[config.mk]
export PLATFORM = ihp-sg13g2
export DESIGN_NAME = pll_reset_ctrl
export DESIGN_NICKNAME = d
export VERILOG_FILES = /design/src/rtl/pll_reset_ctrl.sv
export SDC_FILE = /design/constraint.sdc
export NUM_CORES = 1
export LEC_CHECK = 0
export ABC_AREA = 1
export ABC_CLOCK_PERIOD_IN_PS = 3100
export BUFFER_PORTS_ARGS = -buffer_cell sg13g2_buf_2
export CAP_MARGIN = 10
export CORE_ASPECT_RATIO = 1.5
export CORE_MARGIN = 24
export CORE_UTILIZATION = 51
export CTS_CLUSTER_SIZE = 8
export DETAILED_ROUTE_END_ITERATION = 8
export PLACE_DENSITY = 0.73
export SLEW_MARGIN = 20
export SYNTH_ARGS = -nofsm -noshare
export SYNTH_HDL_FRONTEND = slang
export SYNTH_SLANG_ARGS = --single-unit
[constraint.sdc]
create_clock -name clki -period 3.1 [get_ports clki]
set_clock_uncertainty 0.2 [all_clocks]
set_input_delay 0.62 -clock clki [delete_from_list [all_inputs] [get_ports clki]]
set_output_delay 0.62 -clock clki [all_outputs]
set_load 0.005 [all_outputs]
[src/rtl/pll_reset_ctrl.sv]
// PLL lock sequencer: pulses PLL reset, qualifies lock, gates system reset, retries on timeout.
module pll_reset_ctrl #(
  parameter int unsigned RST_CYCLES    = 16,
  parameter int unsigned LOCK_TIMEOUT  = 65536,
  parameter int unsigned STABLE_CYCLES = 1024,
  parameter int unsigned MAX_RETRIES   = 4,
  parameter int unsigned CNT_W         = 8
) (
  input  logic             clki,
  input  logic             rst_n,
  input  logic             restart,
  input  logic             pll_locked,
  output logic             pll_rst,
  output logic             sys_rst_n,
  output logic             ready,
  output logic             fail,
  output logic [2:0]       state,
  output logic [CNT_W-1:0] loss_count
);

  localparam int unsigned T_MAX_A = (RST_CYCLES > STABLE_CYCLES) ? RST_CYCLES : STABLE_CYCLES;
  localparam int unsigned T_MAX   = (LOCK_TIMEOUT > T_MAX_A) ? LOCK_TIMEOUT : T_MAX_A;
  localparam int unsigned TW      = (T_MAX > 1) ? $clog2(T_MAX) : 1;
  localparam int unsigned RW      = $clog2(MAX_RETRIES + 1);

  typedef enum logic [2:0] {
    ST_RESET_PLL = 3'd0,
    ST_WAIT_LOCK = 3'd1,
    ST_STABLE    = 3'd2,
    ST_RUN       = 3'd3,
    ST_FAIL      = 3'd4
  } state_e;

  state_e           state_q, state_d;
  logic [TW-1:0]    timer_q, timer_d;
  logic [RW-1:0]    retries_q, retries_d;
  logic [CNT_W-1:0] loss_d;
  logic             lock_meta, lock_s;
  logic             pll_rst_d, sys_rst_n_d, ready_d, fail_d;
  logic             counting;

  assign state = 3'(state_q);

  // Two-flop synchronizer for the asynchronous PLL lock output
  always_ff @(posedge clki) begin
    if (!rst_n) begin
      lock_meta <= 1'b0;
      lock_s    <= 1'b0;
    end else begin
      lock_meta <= pll_locked;
      lock_s    <= lock_meta;
    end
  end

  // State, counters and registered output decodes
  always_ff @(posedge clki) begin
    if (!rst_n) begin
      state_q    <= ST_RESET_PLL;
      timer_q    <= '0;
      retries_q  <= '0;
      loss_count <= '0;
      pll_rst    <= 1'b1;
      sys_rst_n  <= 1'b0;
      ready      <= 1'b0;
      fail       <= 1'b0;
    end else begin
      state_q    <= state_d;
      timer_q    <= timer_d;
      retries_q  <= retries_d;
      loss_count <= loss_d;
      pll_rst    <= pll_rst_d;
      sys_rst_n  <= sys_rst_n_d;
      ready      <= ready_d;
      fail       <= fail_d;
    end
  end

  // Next-state, counter updates and output decode of the next state
  always_comb begin
    state_d   = state_q;
    retries_d = retries_q;
    loss_d    = loss_count;

    unique case (state_q)
      ST_RESET_PLL: begin
        if (timer_q == TW'(RST_CYCLES - 1)) state_d = ST_WAIT_LOCK;
      end
      ST_WAIT_LOCK: begin
        if (lock_s) begin
          state_d = ST_STABLE;
        end else if (timer_q == TW'(LOCK_TIMEOUT - 1)) begin
          retries_d = retries_q + RW'(1);
          if (retries_q == RW'(MAX_RETRIES - 1)) state_d = ST_FAIL;
          else                                   state_d = ST_RESET_PLL;
        end
      end
      ST_STABLE: begin
        if (!lock_s) begin
          state_d = ST_WAIT_LOCK;
        end else if (timer_q == TW'(STABLE_CYCLES - 1)) begin
          state_d   = ST_RUN;
          retries_d = '0;
        end
      end
      ST_RUN: begin
        if (!lock_s) begin
          state_d = ST_RESET_PLL;
          if (loss_count != {CNT_W{1'b1}}) loss_d = loss_count + CNT_W'(1);
        end
      end
      ST_FAIL: begin
        state_d = ST_FAIL;
      end
      default: begin
        state_d = ST_RESET_PLL;
      end
    endcase

    // Restart overrides any transition above; loss counting in RUN is kept
    if (restart) begin
      state_d   = ST_RESET_PLL;
      retries_d = '0;
    end

    // Timer runs only in timed states and clears on every state entry
    counting = (state_q == ST_RESET_PLL) || (state_q == ST_WAIT_LOCK) || (state_q == ST_STABLE);
    if (restart || (state_d != state_q) || !counting) timer_d = '0;
    else                                              timer_d = timer_q + TW'(1);

    pll_rst_d   = (state_d == ST_RESET_PLL);
    sys_rst_n_d = (state_d == ST_RUN);
    ready_d     = (state_d == ST_RUN);
    fail_d      = (state_d == ST_FAIL);
  end

endmodule

==> results of run 1 <==
[worst max-delay path: stages (launching register included)]
cell and delay, ns:
dfrbpq_1 0.23, nand3_1 0.19, nor3_2 0.14, nand4_1 0.24, nor3_2 0.17, nand4_1 0.26, nor3_2 0.22, nand4_1 0.17
nand2_1 0.07, nand2_2 0.06, nand2_2 0.07, buf_1 0.23, nor3_2 0.08
[layout make-up]
class	count	area [µm²]	area share, %
Sequential cell	34	1670	45.2
Multi-Input combinational cell	125	1280	34.6
Tie cell	34	247	6.69
Timing Repair Buffer	23	200	5.41
Inverter	25	136	3.69
Clock buffer	9	131	3.54
Clock inverter	6	32.7	0.886
[worst paths after layout]
kind / slack, ns / endpoint / from
worst max-delay path: 0.63 / timer_q[0]$_SDFF_PP0_ / timer_q[0]$_SDFF_PP0_
worst max register to register: 0.63 / timer_q[0]$_SDFF_PP0_ / timer_q[0]$_SDFF_PP0_
worst min register to register: 0.06 / lock_s$_SDFF_PN0_ / lock_meta$_SDFF_PN0_
worst min-delay path: 0.06 / lock_s$_SDFF_PN0_ / lock_meta$_SDFF_PN0_
[registers in the layout, summed over array words and instances, names as in the netlist, 2 cells and up]
signal / count
loss_count: 8
state: 2
timer_q: 16
retries_q: 3
[Yosys cell counts]
master | instances | area share [%]
nor3_2 | 13 | 6.7
a21oi_1 | 9 | 2.6
and3_1 | 2 | 0.81
nand2_2 | 7 | 2.4
nand2_1 | 18 | 4.2
nand4_1 | 6 | 2.1
nor2_1 | 17 | 3.9
xnor2_1 | 13 | 6.0
inv_1 | 25 | 4.3
nor4_1 | 3 | 1.0
dfrbpq_1 | 34 | 53
buf_1 | 2 | 0.46
tiehi | 1 | 0.23
nand3b_1 | 1 | 0.40
nor3_1 | 15 | 4.3
o21ai_1 | 5 | 1.4
nand3_1 | 9 | 2.6
nand2b_1 | 2 | 0.58
and2_1 | 1 | 0.29
nor2b_1 | 4 | 1.2
buf_8 | 2 | 1.5
[kinds of logic after synthesis]
group,Yosys count
other cells,1
flops,34
xor+xnor,13
buf+inv,29
simple gates,98
compound gates,14
[metrics by stage]
step	setup slack (ns)	hold slack, ns	std cells
after global routing	0.383	0.0735	256
after global placement	0.755	0.0468	241
after detailed placement	0.625	0.0492	241
after floorplan	1.08	0.0388	222
after CTS	0.616	0.0607	256
final	0.634	0.0565	256
[power by group through the flow]
stage	Sequential [µW]	Clock [µW]	Combinational, µW
6_report	594	216	14.9
5_1_grt	593	246	17.2
4_1_cts	594	226	14.5
3_5_place_dp	601	0	14.5
3_3_place_gp	601	0	14.4
2_1_floorplan	601	0	11.6
[per-layer routing]
layer / vias to the layer above / global-route usage [%] / part of all wire [%] / wire [µm]
Metal1: 747 / - / - / -
Metal2: 488 / 11.9 / 58 / 2680
Metal3: 20 / 6.59 / 40 / 1840
Metal4: 0 / 0 / 2.2 / 102
Metal5: - / 0 / 0 / 0
[cells in the final DEF (no fill, tap or decap), types with 2 or more instances in the layout]
master / instances
nor3_1: 15
a21oi_1: 9
dfrbpq_1: 34
buf_1: 5
tiehi: 34
nor2b_1: 4
and3_1: 2
o21ai_1: 5
nand2_2: 7
nand2b_1: 2
nor2_1: 17
inv_1: 31
buf_2: 18
nor3_2: 13
nand2_1: 18
nand3_1: 9
nor4_1: 3
xnor2_1: 13
nand4_1: 6
buf_4: 9
==> results by group, run 1 <==
Cells and area
  – Final Instance Area: roughly 3700 µm²
  – FILL cells: around 330
  – # diodes: 0
  – Finished Core Util: 63.7%
  – Ratio of cells with drive above 1 in the final layout: a little under a fifth
  – Layout area overhead: 17.2%
  – Final net count: 256

CTS
  – Clock buffer depth: 2
  – Clock sink total: 34
  – Hold Buf Count CTS: 0
  – PostCTS Resize Cnt: 0
  – CTS Buf Count: 9
  – Post-CTS setup buffers: 0
  – Clk pin slew, worst setup/hold paths: ~0.040 ns
  – Clock Latency Late Sink: between 0.2 and 0.25 ns
  – H-Tree Depth: 3
  – Root Buffer: buf_4
  – CTS tree: built

Logic synthesis
  – Compound-Gate Fraction of Synth Area: 4.04%
  – Synth unique cells: 21
  – Simple-gate share of the synthesized area: a little under a third
  – Largest family of logic cells by synthesized area: simple AND/OR/NAND/NOR gates
  – Mapped Cells: approximately 190
  – Syn_area_per_cell: ~17 µm²
  – #FFs+latches synth: 34
  – Synthesized area: 3150 µm²
  – XOR/XNOR Fraction of Synth Area: 6.00%
  – Ys Warns: 1
  – Register area share after synthesis: a little over half
  – Multiplexer share of the synthesized area: 0%

Routing
  – Vias/cell: 4.90
  – First DRT Iteration DRCs: between 60 and 70
  – Total number of vias: ~1300
  – Remaining routing DRC violations: 0
  – Antenna viol nets, final: 0
  – Pre-antenna DRT Iters: 4
  – Routed WL: roughly 4.6 mm
  – Per-cell routed wire length: between 15 and 20 µm

Critical path
  – CP Max Fanout: 8
  – CP endpoint kind: flop
  – Data arrival, critical path: about 2.4 ns
  – Crit start category: flop
  – Kind of critical path: flop to flop
  – R2R cell count: 12
  – WP data required: 3.00 ns

Global routing
  – Vias in the first global route: roughly 1300
  – Largest net degree at the start of global routing: 9
  – Gr ovfl total: 0
  – Initial antenna violation count: 0
  – Global Route Usage Sum: 4.49%
  – First-pass GRT wire length: a little under 8 mm

Die
  – I/O pin count: 19
  – Die area: between 15000 and 20000 µm²
  – Core Region: around 5800 µm²
  – Tapcells: 0
  – Initial Util: between 50% and 60%
  – Die width: about 110 µm
  – Die H: about 140 µm
  – Standard-cell row count: 24

Timing
  – Highest clock rate: roughly 410 MHz
  – RSZ-0062 raised after global routing: no
  – Final Hold Viols: 0
  – Tmin final: roughly 2.5 ns
  – Fin. max-slew vios: 0
  – Final TNS setup: 0 ns
  – Worst slew margin: around 85%
  – Final setup viols: 0
  – Final worst-path cycle share: 79.6%
  – Slew @ Worst Pin: between 0.3 and 0.4 ns
  – Pins over their fanout limit: 0

Outcome
  – Status: finished clean

Power and ir drop
  – Leakage power: ~0.14 µW
  – Sequential share of power: just over 70%
  – Final Power: roughly 830 µW
  – Sw Ratio: between 10% and 20%
  – Internal power: slightly above 700 µW
  – Power density over cell area: 224 nW/µm²
  – Peak supply drop: 1.94 mV
  – Clock Power Share: 26.2%
  – Combinational power share: roughly 1.8%
  – P_sw: 117 µW

Placement
  – PortBufs: 18
  – DPL Wire Length: about 3.7 mm
  – Area after DPL: approximately 3500 µm²
  – Placer Congestion: approximately 0.48

Worst hold path
  – Hold Crit Class: flop to flop
  – Cell depth of the worst hold path: 2

Job
  – MaxCap Viol Count: 0
No activity file was read; power rests on OpenSTA's default activity.
==> inputs of run 2 (changes only) <==
--- a/config.mk
+++ b/config.mk
@@ -6,7 +6,7 @@
 export NUM_CORES = 1
 export LEC_CHECK = 0
 export ABC_AREA = 1
-export ABC_CLOCK_PERIOD_IN_PS = 3100
+export ABC_CLOCK_PERIOD_IN_PS = 2250
 export BUFFER_PORTS_ARGS = -buffer_cell sg13g2_buf_2
 export CAP_MARGIN = 10
 export CORE_ASPECT_RATIO = 1.5
@@ -14,7 +14,7 @@
 export CORE_UTILIZATION = 51
 export CTS_CLUSTER_SIZE = 8
 export DETAILED_ROUTE_END_ITERATION = 8
-export PLACE_DENSITY = 0.73
+export PLACE_DENSITY = 0.76
 export SLEW_MARGIN = 20
 export SYNTH_ARGS = -nofsm -noshare
 export SYNTH_HDL_FRONTEND = slang
==> constraint.sdc (replaced) <==
create_clock -name clki -period 2.25 [get_ports clki]
set_clock_uncertainty 0.2 [all_clocks]
set_input_delay 0.45 -clock clki [delete_from_list [all_inputs] [get_ports clki]]
set_output_delay 0.45 -clock clki [all_outputs]
set_load 0.005 [all_outputs]
==> results by group, run 2 (synthesized netlist as in run 1, its figures left out) <==
Placement
  – DPL Wire Length: 3.67 mm
  – Place WS: between 0.08 and 0.09 ns
  – PortBufs: 18
  – Area after DPL: roughly 3500 µm²
  – Cells after DPL: between 200 and 250
  – Placer Congestion: between 0.4 and 0.5

Global routing
  – First-pass GRT wire length: around 7.9 mm
  – Largest net degree at the start of global routing: 9
  – Initial antenna violation count: 0
  – Global Route Usage Sum: under 10%
  – Vias in the first global route: 1364
  – Gr ovfl total: 0
  – GRT Metal3 Usage: 6.59%
  – Grt Metal4 use: 0%
  – Metal2 GRT Util: about an eighth
  – Gr busiest metal: Metal2

Critical path
  – FF-to-FF End: timer_q[3]$_SDFF_PP0_
  – CP most frequent cell: nor3_2
  – CP Launch Point: timer_q[0]$_SDFF_PP0_
  – CP Max Fanout: 8
  – R2r setup slk: about 0.21 ns
  – Critical Path End: timer_q[3]$_SDFF_PP0_
  – CP endpoint kind: flop
  – WP data required: roughly 2.2 ns
  – Crit-path cells: nand3_1, nor3_2, nand4_1, nor3_2, nand4_1, nor3_2, nand4_1, nand2_1, nand2_2, nand2_2, buf_2, nor3_2
  – R2R cell count: 12
  – Slowest Stage Delay on Critical Path: 0.22 ns
  – Kind of critical path: flop to flop
  – Data arrival, critical path: 1.95 ns
  – Worst r2r src: timer_q[0]$_SDFF_PP0_
  – Crit start category: flop
  – Critical path's slowest cell: dfrbpq_1

Die
  – Core Region: roughly 5800 µm²
  – Die width: roughly 110 µm
  – Initial Util: between 50 and 60%
  – Standard-cell row count: 24
  – Tapcells: 0
  – Die H: about 140 µm
  – Die area: around 16000 µm²
  – I/O pin count: 19

Routing
  – Total number of vias: ~1400
  – Remaining routing DRC violations: 0
  – Per-cell routed wire length: between 15 and 20 µm
  – Vias/cell: 5.19
  – Pre-antenna DRT Iters: 4
  – Routed WL: 4.82 mm
  – Antenna viol nets, final: 0
  – First DRT Iteration DRCs: 95

Cells and area
  – Final Instance Area: 3730 µm²
  – Post-Layout Cell Count: 261
  – FILL cells: ~310
  – Final net count: 261
  – Commonest cells after routing, fill and taps aside: 34 x dfrbpq_1, 34 x tiehi, 31 x inv_1
  – Max FFs per register: 16
  – Ratio of cells with drive above 1 in the final layout: approximately a fifth
  – # diodes: 0
  – Layout area overhead: 18.5%
  – Biggest register: timer_q
  – Top flop regs: timer_q x16, loss_count x8, retries_q x3

Timing
  – Worst slew margin: 86.1%
  – Fin. max-slew vios: 0
  – Tmin final: about 2.0 ns
  – Final worst-path cycle share: between 90 and 100%
  – Pins over their fanout limit: 0
  – RSZ-0062 raised after global routing: no
  – Final Hold Viols: 0
  – Highest clock rate: between 400 and 500 MHz
  – Slew @ Worst Pin: 0.348 ns
  – Final setup viols: 0
  – Final TNS setup: 0 ns
  – Final setup margin: ~0.21 ns

CTS
  – Clock buffer depth: 2
  – Root Buffer: buf_4
  – Clk pin slew, worst setup/hold paths: approximately 0.040 ns
  – CTS tree: built
  – Hold Buf Count CTS: 0
  – Clock sink total: 34
  – Clock Latency Late Sink: approximately 0.22 ns
  – CTS Buf Count: 9
  – H-Tree Depth: 3

Power and ir drop
  – Power density over cell area: 306 nW/µm²
  – Leakage power: 0.139 µW
  – Peak supply drop: ~1.8 mV

Outcome
  – Status: finished clean

Worst hold path
  – HP Start: lock_meta$_SDFF_PN0_
  – Hold Crit Class: flop to flop

Job
  – MaxCap Viol Count: 0
run 2: worst min path at each step:
stage / end / slack [ns] / depth (start not counted)
after floorplan: lock_s$_SDFF_PN0_ / 0.04 / 2
after global placement: lock_s$_SDFF_PN0_ / 0.05 / 2
after detailed placement: lock_s$_SDFF_PN0_ / 0.05 / 2
after CTS: lock_s$_SDFF_PN0_ / 0.06 / 2
after global routing: lock_s$_SDFF_PN0_ / 0.09 / 2
final: lock_s$_SDFF_PN0_ / 0.06 / 2
run 2: what timing repair did:
item                       CTS  global route
setup buffers                0             3
gates resized for setup      0             2
setup endpoints to repair    0            15
run 2: per-stage QoR:
step / power (µW) / hold WS (ns) / util, %
6_report: 1140 / 0.0599 / 64.4
5_1_grt: 1180 / 0.0877 / 64.4
4_1_cts: 1150 / 0.0599 / 63.9
3_5_place_dp: 848 / 0.0482 / 61.1
3_3_place_gp: 848 / 0.0451 / 61.1
2_1_floorplan: 844 / 0.0388 / -
run 2: critical path: cells and delay by family, from the launching register on:
| family | cells | cell delay (ns) |
|---|---|---|
| buffers and inverters | 1 | 0.17 |
| DFF | 1 | 0.22 |
| and+or+nand+nor | 11 | 1.31 |
run 2: routing by layer:
| metal | vias to the layer above | part of all wire [%] | wire [µm] |
|---|---|---|---|
| Metal5 | - | 0 | 0 |
| Metal4 | 0 | 6.5 | 315 |
| Metal3 | 50 | 40 | 1930 |
| Metal2 | 550 | 53 | 2570 |
| Metal1 | 754 | - | - |
run 2: power breakdown:
group / total (µW) / switching (µW) / internal (µW)
combinational: 21.2 / 16.1 / 5.06
sequential: 819 / 1.73 / 817
clock: 300 / 145 / 154
run 2: cell type report:
type | count | area [µm²] | share of cell area, %
Tie cell | 34 | 247 | 6.62
Inverter | 25 | 136 | 3.65
Clock inverter | 6 | 32.7 | 0.876
Clock buffer | 9 | 131 | 3.50
Timing Repair Buffer | 28 | 241 | 6.47
Sequential cell | 34 | 1670 | 44.7
Multi-Input combinational cell | 125 | 1280 | 34.2
